### config.mk
export PLATFORM = ihp-sg13g2
export DESIGN_NAME = as_gpio_capture_flat
export DESIGN_NICKNAME = d
export VERILOG_FILES = /design/src/rtl/as_gpio_capture_pkg.sv /design/src/rtl/as_gpio_capture_if.sv /design/src/rtl/as_gpio_capture_sync_fifo.sv /design/src/rtl/as_gpio_capture.sv /design/src/flat_wrapper.sv
export SDC_FILE = /design/constraint.sdc
export NUM_CORES = 1
export LEC_CHECK = 0
export ABC_AREA = 1
export BUFFER_PORTS_ARGS = -buffer_cell sg13g2_buf_4
export CAP_MARGIN = 30
export CORE_MARGIN = 20
export CORE_UTILIZATION = 40
export DETAILED_ROUTE_END_ITERATION = 16
export PLACE_DENSITY = 0.63
export SKIP_LAST_GASP = 1
export SLEW_MARGIN = 20
export SYNTH_ARGS = -nofsm -noshare
export SYNTH_HDL_FRONTEND = slang
export SYNTH_SLANG_ARGS = --single-unit
### constraint.sdc
create_clock -name clk_i -period 1.05 [get_ports clk_i]
set_input_delay 0.1575 -clock clk_i [delete_from_list [all_inputs] [get_ports clk_i]]
set_output_delay 0.1575 -clock clk_i [all_outputs]
set_load 0.02 [all_outputs]
### src/rtl/as_gpio_capture_pkg.sv
// Shared constants and status-FSM type for the GPIO capture block.
package as_pack;

  localparam int nr_gpios            = 32;
  localparam int gpio_addr_width     = 8;
  localparam int DEFAULT_RESULT_ADDR = 4;
  localparam int DEFAULT_PASS_VALUE  = 42;

  typedef enum logic [1:0] {
    IDLE,
    RUN,
    PASS,
    FAIL
  } as_state_t;

endpackage

### src/rtl/as_gpio_capture_if.sv
// GPIO write strobe plus capture-FIFO read handshake; master drives writes and consumer ready.
interface as_gpio_capture_if;
  import as_pack::*;

  logic                       cs_i;
  logic [gpio_addr_width-1:0] gpioAddr_i;
  logic [nr_gpios-1:0]        gpio_i;
  logic                       rd_rdy_i;
  logic                       rd_vld_o;
  logic [gpio_addr_width-1:0] rd_addr_o;
  logic [nr_gpios-1:0]        rd_data_o;

  modport master (
    output cs_i, gpioAddr_i, gpio_i, rd_rdy_i,
    input  rd_vld_o, rd_addr_o, rd_data_o
  );

  modport slave (
    input  cs_i, gpioAddr_i, gpio_i, rd_rdy_i,
    output rd_vld_o, rd_addr_o, rd_data_o
  );

endinterface

### src/rtl/as_gpio_capture_sync_fifo.sv
// Single-clock capture FIFO with sticky overflow; a write into a full FIFO is accepted only if the head pops that cycle.
module as_sync_fifo #(
  parameter int DEPTH = 8,
  parameter int WIDTH = 8
) (
  input  logic                       clk_i,
  input  logic                       rst_i,
  input  logic                       wr_en,
  input  logic [WIDTH-1:0]           wr_data,
  input  logic                       rd_rdy,
  output logic                       rd_vld,
  output logic [WIDTH-1:0]           rd_data,
  output logic                       full,
  output logic                       empty,
  output logic                       ovf,
  output logic [$clog2(DEPTH):0]     count
);

  localparam int AW = $clog2(DEPTH);

  logic [WIDTH-1:0] mem [DEPTH];
  logic [AW-1:0]    wr_ptr;
  logic [AW-1:0]    rd_ptr;
  logic             push;
  logic             pop;

  assign empty   = (count == '0);
  assign full    = (count == (AW+1)'(DEPTH));
  assign pop     = !empty && rd_rdy;
  assign push    = wr_en && (!full || pop);
  assign rd_vld  = !empty;
  // Mask the head so stale storage never shows after reset or drain.
  assign rd_data = empty ? '0 : mem[rd_ptr];

  always_ff @(posedge clk_i) begin
    if (push) mem[wr_ptr] <= wr_data;
  end

  always_ff @(posedge clk_i or negedge rst_i) begin
    if (!rst_i) begin
      wr_ptr <= '0;
      rd_ptr <= '0;
      count  <= '0;
      ovf    <= 1'b0;
    end else begin
      if (push) wr_ptr <= wr_ptr + 1'b1;
      if (pop)  rd_ptr <= rd_ptr + 1'b1;
      if (push && !pop)      count <= count + 1'b1;
      else if (pop && !push) count <= count - 1'b1;
      if (wr_en && full && !pop) ovf <= 1'b1;
    end
  end

endmodule

### src/rtl/as_gpio_capture.sv
// GPIO capture: logs every core GPIO write into a FIFO and tracks the test verdict.
// Optional watchdog enabled by defining AS_GPIO_CAPTURE_TIMEOUT_EN.
module as_gpio_capture
  import as_pack::*;
#(
  parameter int DEPTH          = 8,
  parameter int RESULT_ADDR    = DEFAULT_RESULT_ADDR,
  parameter int PASS_VALUE     = DEFAULT_PASS_VALUE,
  parameter int TIMEOUT_CYCLES = 100000
) (
  input  logic                     clk_i,
  input  logic                     rst_i,
  as_gpio_capture_if.slave         bus,
  output logic                     full_o,
  output logic                     empty_o,
  output logic                     ovf_o,
  output logic [$clog2(DEPTH):0]   count_o,
  output logic                     done_o,
  output logic                     pass_o,
  output logic                     timeout_o
);

  localparam int EW = gpio_addr_width + nr_gpios;

  as_state_t       state;
  logic            verdict_wr;
  logic            pass_data;
  logic            tmo_hit;
  logic [EW-1:0]   head;

  as_sync_fifo #(
    .DEPTH (DEPTH),
    .WIDTH (EW)
  ) u_fifo (
    .clk_i   (clk_i),
    .rst_i   (rst_i),
    .wr_en   (bus.cs_i),
    .wr_data ({bus.gpioAddr_i, bus.gpio_i}),
    .rd_rdy  (bus.rd_rdy_i),
    .rd_vld  (bus.rd_vld_o),
    .rd_data (head),
    .full    (full_o),
    .empty   (empty_o),
    .ovf     (ovf_o),
    .count   (count_o)
  );

  assign bus.rd_addr_o = head[EW-1:nr_gpios];
  assign bus.rd_data_o = head[nr_gpios-1:0];

  // Verdict decoding looks only at the write strobe, never at FIFO fullness.
  assign verdict_wr = bus.cs_i && (bus.gpioAddr_i == gpio_addr_width'(RESULT_ADDR));
  assign pass_data  = (bus.gpio_i == nr_gpios'(PASS_VALUE));

`ifdef AS_GPIO_CAPTURE_TIMEOUT_EN
  localparam int TW = $clog2(TIMEOUT_CYCLES + 1);

  logic [TW-1:0] tmo_cnt;

  assign tmo_hit = (state == RUN) && !bus.cs_i && (tmo_cnt == TW'(TIMEOUT_CYCLES - 1));

  always_ff @(posedge clk_i or negedge rst_i) begin
    if (!rst_i) begin
      tmo_cnt   <= '0;
      timeout_o <= 1'b0;
    end else if (bus.cs_i) begin
      tmo_cnt <= '0;
    end else if (tmo_hit) begin
      timeout_o <= 1'b1;
    end else if (state == RUN) begin
      tmo_cnt <= tmo_cnt + 1'b1;
    end
  end
`else
  assign tmo_hit   = 1'b0;
  assign timeout_o = 1'b0;
`endif

  // PASS and FAIL are terminal; only reset returns to IDLE.
  always_ff @(posedge clk_i or negedge rst_i) begin
    if (!rst_i) begin
      state  <= IDLE;
      done_o <= 1'b0;
      pass_o <= 1'b0;
    end else begin
      case (state)
        IDLE, RUN: begin
          if (verdict_wr) begin
            state  <= pass_data ? PASS : FAIL;
            done_o <= 1'b1;
            pass_o <= pass_data;
          end else if (tmo_hit) begin
            state  <= FAIL;
            done_o <= 1'b1;
          end else if (bus.cs_i) begin
            state <= RUN;
          end
        end
        default: ;
      endcase
    end
  end

endmodule

### src/flat_wrapper.sv
// flat-port wrapper written by rule: the top's interface ports become plain ports
module as_gpio_capture_flat import as_pack::*;
#(
  parameter int DEPTH          = 8,
  parameter int RESULT_ADDR    = DEFAULT_RESULT_ADDR,
  parameter int PASS_VALUE     = DEFAULT_PASS_VALUE,
  parameter int TIMEOUT_CYCLES = 100000
)
  (clk_i, rst_i, full_o, empty_o, ovf_o, count_o, done_o, pass_o, timeout_o, bus_cs_i, bus_gpioAddr_i, bus_gpio_i, bus_rd_rdy_i, bus_rd_vld_o, bus_rd_addr_o, bus_rd_data_o);
  as_gpio_capture_if bus_i ();
  input  logic clk_i;
  input  logic rst_i;
  output logic full_o;
  output logic empty_o;
  output logic ovf_o;
  output logic [$clog2(DEPTH):0] count_o;
  output logic done_o;
  output logic pass_o;
  output logic timeout_o;
  input wire logic [$bits(bus_i.cs_i)-1:0] bus_cs_i;
  input wire logic [$bits(bus_i.gpioAddr_i)-1:0] bus_gpioAddr_i;
  input wire logic [$bits(bus_i.gpio_i)-1:0] bus_gpio_i;
  input wire logic [$bits(bus_i.rd_rdy_i)-1:0] bus_rd_rdy_i;
  output wire logic [$bits(bus_i.rd_vld_o)-1:0] bus_rd_vld_o;
  output wire logic [$bits(bus_i.rd_addr_o)-1:0] bus_rd_addr_o;
  output wire logic [$bits(bus_i.rd_data_o)-1:0] bus_rd_data_o;
  assign bus_i.cs_i = bus_cs_i;
  assign bus_i.gpioAddr_i = bus_gpioAddr_i;
  assign bus_i.gpio_i = bus_gpio_i;
  assign bus_i.rd_rdy_i = bus_rd_rdy_i;
  assign bus_rd_vld_o = bus_i.rd_vld_o;
  assign bus_rd_addr_o = bus_i.rd_addr_o;
  assign bus_rd_data_o = bus_i.rd_data_o;
  as_gpio_capture #(.DEPTH(DEPTH), .RESULT_ADDR(RESULT_ADDR), .PASS_VALUE(PASS_VALUE), .TIMEOUT_CYCLES(TIMEOUT_CYCLES)) u_core (.clk_i(clk_i), .rst_i(rst_i), .bus(bus_i), .full_o(full_o), .empty_o(empty_o), .ovf_o(ovf_o), .count_o(count_o), .done_o(done_o), .pass_o(pass_o), .timeout_o(timeout_o));
endmodule
Word level (Yosys, flattened, before mapping)
Memories as Yosys holds them, arrays and structs flattened.
Index checks and enable logic that the tools add are counted.
{ "word_totals": {"regBits": 15, "mem_bits_rw": 320, "input_bits": 44, "wordCells": 44, "mem_count": 1} }
{ "memory_table": {"columns": ["name", "depth", "width", "read_ports", "rd_ports_with_merged_regs", "wr", "line", "text"], "rows": [
  ["u_core.u_fifo.mem", 8, 40, 1, 0, 1, "as_gpio_capture_sync_fifo.sv:21", "logic [WIDTH-1:0] mem [DEPTH];"]
]} }
{ "op_classes": {"n_addsub": 4, "eq_ne": 4, "mux": 9, "reduce_logical": 19} }
{ "ops": {"columns": ["op", "n"], "rows": [
  ["40-bit 2-to-1 mux", 1],
  ["32-bit by 6-bit equality test with 1-bit output, second input constant", 1],
  ["8-bit by 3-bit equality test with 1-bit output, second input constant", 1],
  ["4-bit 2-to-1 mux", 2],
  ["1-bit logical AND", 7],
  ["3-bit by 1-bit adder with 3-bit output, second input constant", 2],
  ["4-bit by 1-bit adder with 4-bit output, second input constant", 1],
  ["4-bit equality test, second input constant", 1],
  ["1-bit logical NOT", 4],
  ["4-bit logical NOT", 1],
  ["1-bit 2-to-1 mux", 4],
  ["2-bit 2-to-1 mux", 2],
  ["2-bit AND reduction", 2],
  ["2-bit nonzero test", 2],
  ["4-bit by 1-bit subtractor with 4-bit output, second input constant", 1],
  ["2-bit by 1-bit equality test with 1-bit output, second input constant", 1],
  ["2-bit logical NOT", 1],
  ["2-bit OR reduction", 1],
  ["1-bit logical OR", 1]
]} }

Depth between registers and ports, before layout
Gate-level depths: netlist of run 1.
{ "depth": {"word_depth": 9, "ltp_mapped": 13} }

Hierarchy
From an unflattened synthesis of run 1, not the netlist that was laid out.
{ "unflattened": {"cells_unflattened": 1716, "area_unflattened_um2": 28158.3} }
{ "by_module_without_submodules": {"columns": ["module", "instances", "cells_per_inst", "area_per_inst_um2", "seq_area_each_um2"], "rows": [
  ["as_sync_fifo", 1, 1662, 27595.8, 16215.3],
  ["as_gpio_capture", 1, 54, 562.5, 147.0]
]} }

Worst setup path before layout of run 1
No wires, ideal clock.
{ "synth_timing": {"path_type": "register -> register", "startpoint": "register u_core.u_fifo.count[0]", "endpoint": "memory u_core.u_fifo.mem[5][3] in the netlist's numbering", "setup_time_ns": 0.127, "t_arrival_ns": 1.083, "setup_slack_ns": -0.160, "path_stages_with_launch": 12, "synth_period_minus_slack_ns": 1.210, "cell_sequence": "dfrbpq_1 > buf_8 > nor2_2 > nand3_1 > nand2_2 > nor2_2 > inv_4 > nor2_2 > nand2_1 > buf_8 > buf_8 > o21ai_1"} }
{ "synth_via": {"elab_chain_cells": 7} }
{ "synth_lines": {"columns": ["item", "line", "text"], "rows": [
  ["start, declared", "as_gpio_capture_sync_fifo.sv:16", "output logic [$clog2(DEPTH):0] count"],
  ["start signal, assigned", "as_gpio_capture_sync_fifo.sv:48", "if (push && !pop) count <= count + 1'b1;"],
  ["start signal, assigned", "as_gpio_capture_sync_fifo.sv:49", "else if (pop && !push) count <= count - 1'b1;"],
  ["4-bit logical NOT", "as_gpio_capture_sync_fifo.sv:27", "assign empty = (count == '0);"],
  ["1-bit logical NOT", "as_gpio_capture_sync_fifo.sv:29", "assign pop = !empty && rd_rdy;"],
  ["1-bit logical AND", "as_gpio_capture_sync_fifo.sv:29", null],
  ["1-bit logical OR (*)", "as_gpio_capture_sync_fifo.sv:30", "assign push = wr_en && (!full || pop);"],
  ["1-bit logical AND (*)", "as_gpio_capture_sync_fifo.sv:30", null],
  ["1-bit 2-to-1 mux (*)", "as_gpio_capture_sync_fifo.sv:36", "if (push) mem[wr_ptr] <= wr_data;"],
  ["1-bit 2-to-1 mux (not written as such) (*)", "as_gpio_capture_sync_fifo.sv:36", null],
  ["end, declared", "as_gpio_capture_sync_fifo.sv:21", null]
]} }
Every way passes the cells marked *; elsewhere a longest branch is shown, timed or not.

Worst setup path after layout of run 1
{ "layout_timing": {"startpoint": "register u_core.u_fifo.rd_ptr[1]", "endpoint": "output bus_rd_addr_o[2]"} }
{ "layout_via": {"elab_chain_cells": 2} }
{ "layout_lines": {"columns": ["item", "line", "text"], "rows": [
  ["start, declared", "as_gpio_capture_sync_fifo.sv:23", "logic [AW-1:0] rd_ptr;"],
  ["start signal, assigned", "as_gpio_capture_sync_fifo.sv:47", "if (pop) rd_ptr <= rd_ptr + 1'b1;"],
  ["memory read 8 x 40 bit", null, null],
  ["40-bit 2-to-1 mux", "as_gpio_capture_sync_fifo.sv:33", "assign rd_data = empty ? '0 : mem[rd_ptr];"],
  ["end, declared", "flat_wrapper.sv:25", "output wire logic [$bits(bus_i.rd_addr_o)-1:0] bus_rd_addr_o;"]
]} }
Every way passes these cells.

==> metrics, run 1 <==
minimum clock period 1.52 ns; most instantiated cells after synthesis dfrbpq_1 (334), a21oi_1 (272), o21ai_1 (245), nand2_1 (197), nor2_1 (167); Diodes inserted 0; Synth top area share 57.2%; ANT nets after route 0; Routed WL 68700 µm; max_cap viols 0; fmax 0.656 GHz; Worst-Margin Slew 0.279 ns; failing checks setup timing; Reg clk slew, reported paths 0.03 ns; clock tree sinks 334; IO Pins 95; max-fanout violation count 0; first-pass GRT wire length 100000 µm; fin cells 2467; tap cells 0; sequential share of power 41.8%; Via density 5.70; count leader, synth dfrbpq_1; routed len/inst 27.9 µm; clock buffer count from CTS 51; Metal3 wire len 30100 µm; Relative slew margins 88.9%; largest area contributor in the netlist dfrbpq_1; cell area power density 1480 nW/µm²; Synth cell types 28; simple-gate share of the synthesized area 15.4%; mux cell area share after synthesis 0%; RSZ-0062 raised after global routing yes; status finished, violations left; Clock power frac 16.7%; core area 70600 µm²; routed vias 14074; Post-Syn Instances 1713; Vert. Die Dim 307 µm; CP Data Arrival Time 1.37 ns; Routed Metal4 length 1830 µm; Root Driver buf_8; Final Setup Violations 372; Hold Crit Endpoint u_core.u_fifo.mem[4][31]; worst reg2reg path endpoint u_core.u_fifo.mem[5][22]; post-synthesis compound-gate area fraction 18.3%; setup slack, reg-to-reg -0.36 ns; sw frac 27.8%; DRT iter0 DRCs 630; Final WS setup -0.475 ns; Cells after DPL 2303; gpl congestion 0.500; ys flop type dfrbpq_1; H-Tree Level Count 3; Total GRT Usage 8.95%; Mapped Area 28600 µm²; fraction of layout cells with a size suffix above 1 35.8%; sequential cell area fraction in the yosys report 57.2%; Synth area leaders dfrbpq_1 (57%), a21oi_1 (8.6%), o21ai_1 (7.8%); final slew viol count 0; total power 66.3 mW; WHS Path Cells 3; Core Rows 70; Critical Path End Type output port; routed length on Metal2 36800 µm; CTS tree done; Min Hold Slack 0.0334 ns; area grow syn2layout 56.8%; Clock Skew 0.00976 ns; Pleak 2120 nW; Syn. warnings 1; initial antenna violation count 0; Final Cycle Share 145%; post-synthesis sequential element count 334; NetSw 18.5 mW; final core occ 63.5%; Final Hold Fails 0; Reg2Reg Depth 14; die area 94500 µm²; HP Start bus_gpio_i[31]; largest net degree at the start of global routing 9; clock latency on the worst-skew pair 0.33 ns; post-route DRC violation count 0; Critical Path RT 0.89 ns; largest family of logic cells by synthesized area compound AO/OA/AOI/OAI gates; Layout Nets 2506; worst vdd ir 0.0301 V; Crit Path Class register to output port; grt ovf 0; vias in the first global route 14327; Crit Path Max Fanout 6; worst r2r src u_core.u_fifo.count[2]; Pint 47.9 mW; DRT Pass-1 Iters 5; clock buffer depth 3; CP startpoint kind register; Comb pwr share 41.5%; average size of a mapped cell 16.7 µm²; # port buffers 93; die span in x 307 µm; XOR/XNOR Fraction of Synth Area 0.406%; dpl hpwl 46900 µm; Initial Utilization 40.5%; hold crit path type input pin to register
-- cells in the final DEF (no fill, tap or decap), drive strengths merged, types with 6 or more instances in the layout --
cell type,Yosys,routed
nand3,84,84
a22oi,50,50
buf,133,539
and3,40,40
dfrbpq,334,334
nand2b,6,6
xnor2,8,8
nand4,6,6
nor2,173,173
nand2,202,202
dlygate4sd3,0,28
tiehi,1,320
inv,138,139
a21oi,272,272
nor4,8,8
nor3,8,8
o21ai,245,245
-- flip-flops by register name (all words and copies together), names as in the netlist --
register and flops:
u_core.u_fifo.count 4, u_core.u_fifo.ovf 1, u_core.u_fifo.wr_ptr 3, u_core.done_o 1, u_core.u_fifo.rd_ptr 3, u_core.pass_o 1, u_core.u_fifo.mem 320, u_core.state 1
-- power groups by stage --
stage	Clock, mW	Combinational (mW)	Sequential, mW
6_report	11.1	27.5	27.7
5_1_grt	11.6	29.5	28.1
4_1_cts	11.1	23.9	27.5
3_5_place_dp	0	19.2	27.4
3_3_place_gp	0	18.8	27.3
2_1_floorplan	0	11.0	26.9
-- cell families (layout without fill, tap and decap cells) --
logic type,Yosys count,count (layout)
flip-flops,334,334
buffers and inverters,271,706
XOR/XNOR,8,8
other,2,321
AND/OR/NAND/NOR,531,531
AO/OA/AOI/OAI,567,567
-- routing by layer --
metal   share of wire, %  GRT usage (%)
Metal5                 0              0
Metal4               2.7         0.0408
Metal3                44           14.8
Metal2                54           21.6
-- through the flow --
step / worst slack [ns] / area, µm² / TNS (ns)
finish: -0.475 / 44800 / -106.87
global route: -0.586 / 44800 / -137.43
CTS: -0.466 / 42000 / -91.30
detailed placement: -0.466 / 35000 / -61.26
global placement: -0.459 / 35000 / -49.01
floorplan: -0.109 / 31400 / -32.07
-- worst max-delay path by stage --
stage	startpoint	endpoint	slack, ns	depth (start not counted)
after floorplan	u_core.u_fifo.count[0]	u_core.u_fifo.mem[1][3]	-0.11	11
after global routing	u_core.u_fifo.rd_ptr[1]	bus_rd_data_o[22]	-0.59	9
after detailed placement	bus_gpio_i[0]	u_core.pass_o	-0.47	7
after CTS	u_core.u_fifo.rd_ptr[1]	bus_rd_data_o[15]	-0.47	9
after global placement	bus_gpio_i[0]	u_core.pass_o	-0.46	7
final	u_core.u_fifo.rd_ptr[1]	bus_rd_addr_o[2]	-0.47	9
-- critical path: stages (launching register included) --
cell      delay, ns
dfrbpq_2       0.21
inv_2          0.05
nor2_2         0.09
buf_2          0.13
buf_4          0.12
buf_8          0.08
a21oi_1        0.05
nand3_1        0.05
and3_1         0.14
buf_4          0.11
-- layout make-up --
class / instances / area, µm²
clock inverter: 1 / 7.26
sequential: 334 / 16400
multi-input combinational: 1106 / 11400
tie: 321 / 2330
inverter: 138 / 798
clock buffer: 57 / 2390
timing repair buffer: 510 / 11500
fill: 3283 / 25800
-- timing repair --
action | 4_1_cts | 5_1_grt
setup buffers | 57 | 37
hold endpoints to repair | 40 | 1
hold buffers | 27 | 1
resized for setup | 447 | 340
endpoints found under the setup margin | 367 | 374
pin swaps | 36 | 68
Note: power is estimated with default switching activity, not from simulation.
==> inputs of run 2 (changes only) <==
--- a/config.mk
+++ b/config.mk
@@ -11,6 +11,7 @@
 export CORE_MARGIN = 20
 export CORE_UTILIZATION = 40
 export DETAILED_ROUTE_END_ITERATION = 16
+export MAX_ROUTING_LAYER = Metal4
 export PLACE_DENSITY = 0.63
 export SKIP_LAST_GASP = 1
 export SLEW_MARGIN = 20
==> run 2 against run 1 <==
  * The run still ends with setup timing unresolved
  * Global-route usage increased by 3.4 points
  * Clock power about the same
  * Register-to-register slack improved by 0.02 ns
  * Design area decreased by 0.61%
  * Worst hold slack improved by 0.0013 ns
  * Fmax increased by 2.7%
  * Worst setup slack improved by 0.041 ns
  * Combinational power decreased by 2%
  * Clock skew decreased by 0.0029 ns
  * Clock-buffer cell count unchanged
  * Critical endpoint is now bus_rd_data_o[15]
  * Largest cell class unchanged
  * Highest routed layer unchanged
==> metrics, run 2 (synthesized netlist as in run 1, its figures left out) <==
core area 70600 µm² (unchanged); IO Pins 95 (unchanged); placed instance area 35000 µm² (unchanged); worst vdd ir 0.0299 V (was 0.0301 V); commonest non-fill, non-tap cell in the layout dfrbpq_1 (unchanged); Relative slew margins 88.4% (was 88.9%); cell breakdown of the critical path inv_2 > nor2_2 > buf_2 > buf_8 > buf_16 > a22oi_1 > nand3_1 > and3_2 > buf_8 (was inv_2 > nor2_2 > buf_2 > buf_4 > buf_8 > a21oi_1 > nand3_1 > and3_1 > buf_4); Worst-Margin Slew 0.290 ns (was 0.279 ns); setup slack, reg-to-reg -0.34 ns (was -0.36 ns); post-route DRC violation count 0 (unchanged); Total GRT Usage 12.4% (was 8.95%); Final Setup Violations 371 (was 372); max_cap viols 0 (unchanged); Critical Path RT 0.89 ns (about the same); Multi-input gate area 11400 µm² (about the same); post-route cell area 44600 µm² (was 44800 µm²); cell area power density 1480 nW/µm² (about the same); clock tree sinks 334 (unchanged); setup TNS -104.88 ns (was -106.87 ns); Placement Setup Slack -0.466 ns (unchanged); DRT Pass-1 Iters 5 (unchanged); Reg clk slew, reported paths 0.03 ns (about the same); routed len/inst 27.7 µm (was 27.9 µm); status finished, violations left (unchanged); Crit Path Class register to output port (unchanged); critical path depth 9 (unchanged); CP startpoint kind register (unchanged); Vert. Die Dim 307 µm (unchanged); Initial Utilization 40.5% (unchanged); die span in x 307 µm (unchanged); HP Start bus_gpio_i[31] (unchanged); # port buffers 93 (unchanged); largest net degree at the start of global routing 9 (unchanged); Diodes inserted 0 (unchanged); worst path bufs/invs 5 (unchanged); Layout Nets 2502 (was 2506); H-Tree Level Count 3 (unchanged); clock buffer count from CTS 51 (unchanged); Root Driver buf_8 (unchanged); grt ovf 0 (unchanged); Reg2Reg Depth 13 (was 14); Final Hold Fails 0 (unchanged); CP Data Arrival Time 1.33 ns (was 1.37 ns); area grow syn2layout 55.9% (was 56.8%); Crit Path Max Fanout 8 (was 6); failing checks setup timing (unchanged); ANT nets after route 0 (unchanged); vias in the first global route 14415 (was 14327); fraction of layout cells with a size suffix above 1 35.4% (was 35.8%); tap cells 0 (unchanged); slowest stage delay, CP 0.21 ns (about the same); number of flip-flops in the largest register 320 (unchanged); Min Hold Slack 0.0347 ns (was 0.0334 ns); CP endpoint bus_rd_data_o[15] (was bus_rd_addr_o[2]); final slew viol count 0 (unchanged); Pleak 2130 nW (was 2120 nW); CTS tree done (unchanged); CP startpoint u_core.u_fifo.rd_ptr[1] (unchanged); Clock Skew 0.00686 ns (was 0.00976 ns); max-fanout violation count 0 (unchanged); most frequent cells in the layout dfrbpq_1 (330), tiehi (320), o21ai_1 (245), buf_16 (170), nor2_2 (161) (was dfrbpq_1 (329), tiehi (320), o21ai_1 (245), buf_16 (176), nor2_2 (163)); fmax 0.674 GHz (was 0.656 GHz); minimum clock period 1.48 ns (was 1.52 ns); hold crit path type input pin to register (unchanged); worst r2r src u_core.u_fifo.count[2] (unchanged); Max stage delay cell, worst path dfrbpq_2 (unchanged); Final Cycle Share 141% (was 145%); DRT iter0 DRCs 649 (was 630); Final WS setup -0.434 ns (was -0.475 ns); most frequent CP cell buf_8 (was buf_4); CP top delay family buffers and inverters (unchanged); Seq. cell area 16400 µm² (about the same); Routed WL 68200 µm (was 68700 µm); initial antenna violation count 0 (unchanged); Via density 5.70 (about the same); routed vias 14030 (was 14074); first-pass GRT wire length 101000 µm (was 100000 µm); clock buffer depth 3 (unchanged); dpl hpwl 46900 µm (unchanged); clock latency on the worst-skew pair 0.33 ns (about the same); RSZ-0062 raised after global routing yes (unchanged); Core Rows 70 (unchanged); largest registers u_core.u_fifo.mem: 320 flops, u_core.u_fifo.count: 4 flops (unchanged); Largest Register u_core.u_fifo.mem (unchanged); worst reg2reg path endpoint u_core.u_fifo.mem[6][12] (was u_core.u_fifo.mem[5][22]); Critical Path End Type output port (unchanged); die area 94500 µm² (unchanged); layout filler cell count 3312 (was 3283); gpl congestion 0.617 (was 0.500)
-- run 2: cell types whose count changed in the layout (fill, tap and decap cells not counted), sizes merged --
cell and delta:
buf -4
-- run 2: worst register-to-register path: cells and delay by family (launching register included) --
kind	cells	stage delay, ns
flops	1	0.19
buf+inv	6	0.56
simple gates	6	0.45
compound gates	1	0.06
-- run 2: layout make-up --
type                       instances  area share [%]
timing repair buffer             506            25.3
clock inverter                     1          0.0163
clock buffer                      57            5.36
sequential                       334            36.7
tie                              321            5.23
inverter                         138            1.78
multi-input combinational       1106            25.6
-- run 2: routing by layer --
layer | global-route usage, % | vias up | wire length [µm]
Metal5 | - | - | 0
Metal4 | 0.0408 | 0 | 1920
Metal3 | 14.8 | 310 | 30000
Metal2 | 21.7 | 6500 | 36300
Metal1 | - | 7220 | -
-- run 2: report_power, final --
part	switching [mW]	total, mW	internal (mW)
clock	3.86	11.1	7.24
combinational	12.2	26.9	14.8
sequential	2.22	27.7	25.5
total	18.3	65.8	47.5
-- run 2: how the worst min path moves through the flow --
stage | slack [ns] | cells after the start | endpoint
after floorplan | 0.25 | 0 | u_core.done_o
after global placement | 0.28 | 1 | u_core.state[1]
after detailed placement | 0.28 | 1 | u_core.state[1]
after CTS | 0.004 | 3 | u_core.u_fifo.mem[0][39]
after global routing | 0.009 | 1 | u_core.done_o
final | 0.03 | 3 | u_core.u_fifo.mem[4][31]
-- run 2: timing repair --
action / CTS / global route
pin swaps: 36 / 54
setup endpoints to repair: 367 / 374
resized for setup: 447 / 319
endpoints found under the hold margin: 40 / 1
setup buffers: 57 / 34
hold buffers: 27 / 1
-- run 2: per-stage QoR --
stage | cells | utilization [%] | power, mW
2_1_floorplan | 2032 | - | 37.9
3_3_place_gp | 2300 | 49.5 | 46.1
3_5_place_dp | 2303 | 49.5 | 46.6
4_1_cts | 2442 | 59.5 | 62.6
5_1_grt | 2463 | 63.1 | 68.7
6_report | 2463 | 63.1 | 65.8
==> inputs of run 3 (changes only) <==
--- a/config.mk
+++ b/config.mk
@@ -10,6 +10,7 @@
 export CAP_MARGIN = 30
 export CORE_MARGIN = 20
 export CORE_UTILIZATION = 40
+export CTS_BUF_LIST = sg13g2_buf_2 sg13g2_buf_4 sg13g2_buf_8
 export DETAILED_ROUTE_END_ITERATION = 16
 export MAX_ROUTING_LAYER = Metal4
 export PLACE_DENSITY = 0.63
==> run 3 against run 2 <==
  * The run still ends with setup timing unresolved
  * Total power shrank 7.0%
  * Global-route usage shrank 0.36 points
  * Combinational power shrank 2%
  * Die area is the same
  * First-iteration DRC count grew 5.1%
  * Via count shrank 1.8%
  * Worst setup slack lost 0.0020 ns
  * Sequential cell count is the same
  * Critical path depth is the same
  * Clock-buffer cell count is the same
  * Non-clock buffer count shrank 13
  * Fmax shrank 0.13%
==> metrics, run 3 (synthesized netlist as in run 1, its figures left out) <==
Critical Path End Type output port (unchanged); Total GRT Usage 12.0% (was 12.4%); cell area power density 1430 nW/µm² (was 1480 nW/µm²); core area 70600 µm² (unchanged); minimum clock period 1.49 ns (was 1.48 ns); sequential share of power 45.1% (was 42.1%); max_cap viols 0 (unchanged); post-route DRC violation count 0 (unchanged); Layout Nets 2489 (was 2502); Worst-Margin Slew 0.282 ns (was 0.290 ns); failing checks setup timing (unchanged); largest net degree at the start of global routing 9 (unchanged); Pleak 2180 nW (was 2130 nW); Seq. cell area 16400 µm² (about the same); slowest stage delay, CP 0.21 ns (about the same); Final Hold Fails 0 (unchanged); vias in the first global route 14186 (was 14415); Comb pwr share 42.9% (was 41.0%); max-fanout violation count 0 (unchanged); die area 94500 µm² (unchanged); Crit Path Class register to output port (unchanged); Pint 43.8 mW (was 47.5 mW); sw frac 28.3% (was 27.8%); Reg clk slew, reported paths 0.03 ns (about the same); Final Setup Violations 369 (was 371); RSZ-0062 raised after global routing yes (unchanged); Largest Register u_core.u_fifo.mem (unchanged); number of flip-flops in the largest register 320 (unchanged); DRT iter0 DRCs 682 (was 649); clock buffer count from CTS 51 (unchanged); Vert. Die Dim 307 µm (unchanged); NetSw 17.3 mW (was 18.3 mW); Placement Setup Slack -0.466 ns (unchanged); Via density 5.63 (was 5.70); final slew viol count 0 (unchanged); gpl congestion 0.617 (unchanged); CP Data Arrival Time 1.33 ns (about the same); placed instance area 35000 µm² (unchanged); clock latency on the worst-skew pair 0.31 ns (was 0.33 ns); Relative slew margins 88.8% (was 88.4%); area grow syn2layout 49.7% (was 55.9%); Final Cycle Share 142% (was 141%); hold crit path type input pin to register (unchanged); Diodes inserted 0 (unchanged); largest registers u_core.u_fifo.mem: 320 flops, u_core.u_fifo.count: 4 flops (unchanged); clock tree sinks 334 (unchanged); first-pass GRT wire length 97600 µm (was 101000 µm); CTS tree done (unchanged); Multi-input gate area 11200 µm² (was 11400 µm²); initial antenna violation count 0 (unchanged); Root Driver buf_8 (unchanged); Max stage delay cell, worst path dfrbpq_2 (unchanged); tap cells 0 (unchanged); H-Tree Level Count 3 (unchanged); status finished, violations left (unchanged); most frequent CP cell buf_8 (unchanged); die span in x 307 µm (unchanged); clock buffer depth 3 (unchanged); CP startpoint kind register (unchanged); Final WS setup -0.436 ns (was -0.434 ns); commonest non-fill, non-tap cell in the layout dfrbpq_1 (unchanged); layout filler cell count 3477 (was 3312); # port buffers 93 (unchanged); Initial Utilization 40.5% (unchanged); fraction of layout cells with a size suffix above 1 33.6% (was 35.4%); final core occ 60.6% (was 63.1%); Critical Path RT 0.89 ns (about the same); cell breakdown of the critical path inv_2 > nor2_2 > buf_2 > buf_8 > buf_8 > a22oi_1 > nand3_1 > and3_1 > buf_4 (was inv_2 > nor2_2 > buf_2 > buf_8 > buf_16 > a22oi_1 > nand3_1 > and3_2 > buf_8); grt ovf 0 (unchanged); DRT Pass-1 Iters 5 (unchanged); fmax 0.673 GHz (was 0.674 GHz); Clock power frac 11.9% (was 16.9%); Core Rows 70 (unchanged); post-route cell area 42800 µm² (was 44600 µm²); Clock Skew 0.0111 ns (was 0.00686 ns); worst vdd ir 0.0193 V (was 0.0299 V); routed vias 13784 (was 14030); Routed WL 65600 µm (was 68200 µm); most frequent cells in the layout dfrbpq_1 (329), tiehi (320), o21ai_1 (245), buf_8 (184), a21oi_1 (157) (was dfrbpq_1 (330), tiehi (320), o21ai_1 (245), buf_16 (170), nor2_2 (161)); IO Pins 95 (unchanged); dpl hpwl 46900 µm (unchanged); routed len/inst 26.8 µm (was 27.7 µm); ANT nets after route 0 (unchanged); Crit Path Max Fanout 8 (unchanged)
run 3: layout make-up:
cell class | instances | area share, %
clock buffer | 57 | 3.14
clock inverter | 1 | 0.0170
inverter | 138 | 1.84
multi-input combinational | 1106 | 26.1
sequential | 334 | 38.2
tie | 321 | 5.44
timing repair buffer | 493 | 25.2
run 3: per-stage QoR:
step | TNS (ns) | power [mW] | cells | hold WS, ns
4_1_cts | -83.80 | 58.2 | 2429 | 0.00367
6_report | -109.51 | 61.2 | 2450 | 0.0286
3_5_place_dp | -61.26 | 46.6 | 2303 | 0.277
5_1_grt | -142.14 | 64.1 | 2450 | -0.000994
3_3_place_gp | -49.01 | 46.1 | 2300 | 0.277
2_1_floorplan | -32.07 | 37.9 | 2032 | 0.255
run 3: path summary, 6_finish.rpt:
| path | cells past startpoint | start | slack (ns) | to |
|---|---|---|---|---|
| setup / recovery | 9 | u_core.u_fifo.rd_ptr[1] | -0.44 | bus_rd_data_o[22] |
| hold / removal | 3 | bus_gpioAddr_i[1] | 0.03 | u_core.u_fifo.mem[0][33] |
| setup reg to reg | 14 | u_core.u_fifo.count[3] | -0.35 | u_core.u_fifo.mem[6][2] |
| hold reg to reg | 1 | u_core.state[1] | 0.28 | u_core.state[1] |
| max in group asynchronous | 2 | rst_i | 0.78 | u_core.pass_o |
| min in group asynchronous | 1 | rst_i | 0.07 | u_core.done_o |
run 3: layer usage:
metal   vias to the layer above  global-route usage, %  wire length [µm]
Metal4                        0                      0              1360
Metal2                     6354                   20.9             34900
Metal5                        -                      -                 0
Metal1                     7208                      -                 -
Metal3                      222                   14.5             29300
run 3: repair_timing:
action                                  4_1_cts  5_1_grt
hold endpoints to repair                     15        0
hold buffers                                 11        0
pin swaps                                    33       50
endpoints found under the setup margin      368      373
gates resized for setup                     379      328
setup buffers                                59       44
run 3: worst max-delay path: cells and delay by family, from the launching register on:
family	cells	cell delay, ns
and+or+nand+nor	3	0.26
AOI/OAI and AO/OA	1	0.07
DFF	1	0.21
buffers and inverters	5	0.47
run 3: power by group through the flow:
| stage | clock network, mW | registers, mW | logic [mW] |
|---|---|---|---|
| after floorplan | 0 | 26.9 | 11.0 |
| after global placement | 0 | 27.3 | 18.8 |
| after detailed placement | 0 | 27.4 | 19.2 |
| after CTS | 7.33 | 27.4 | 23.4 |
| after global routing | 7.79 | 28.0 | 28.3 |
| final | 7.30 | 27.6 | 26.3 |
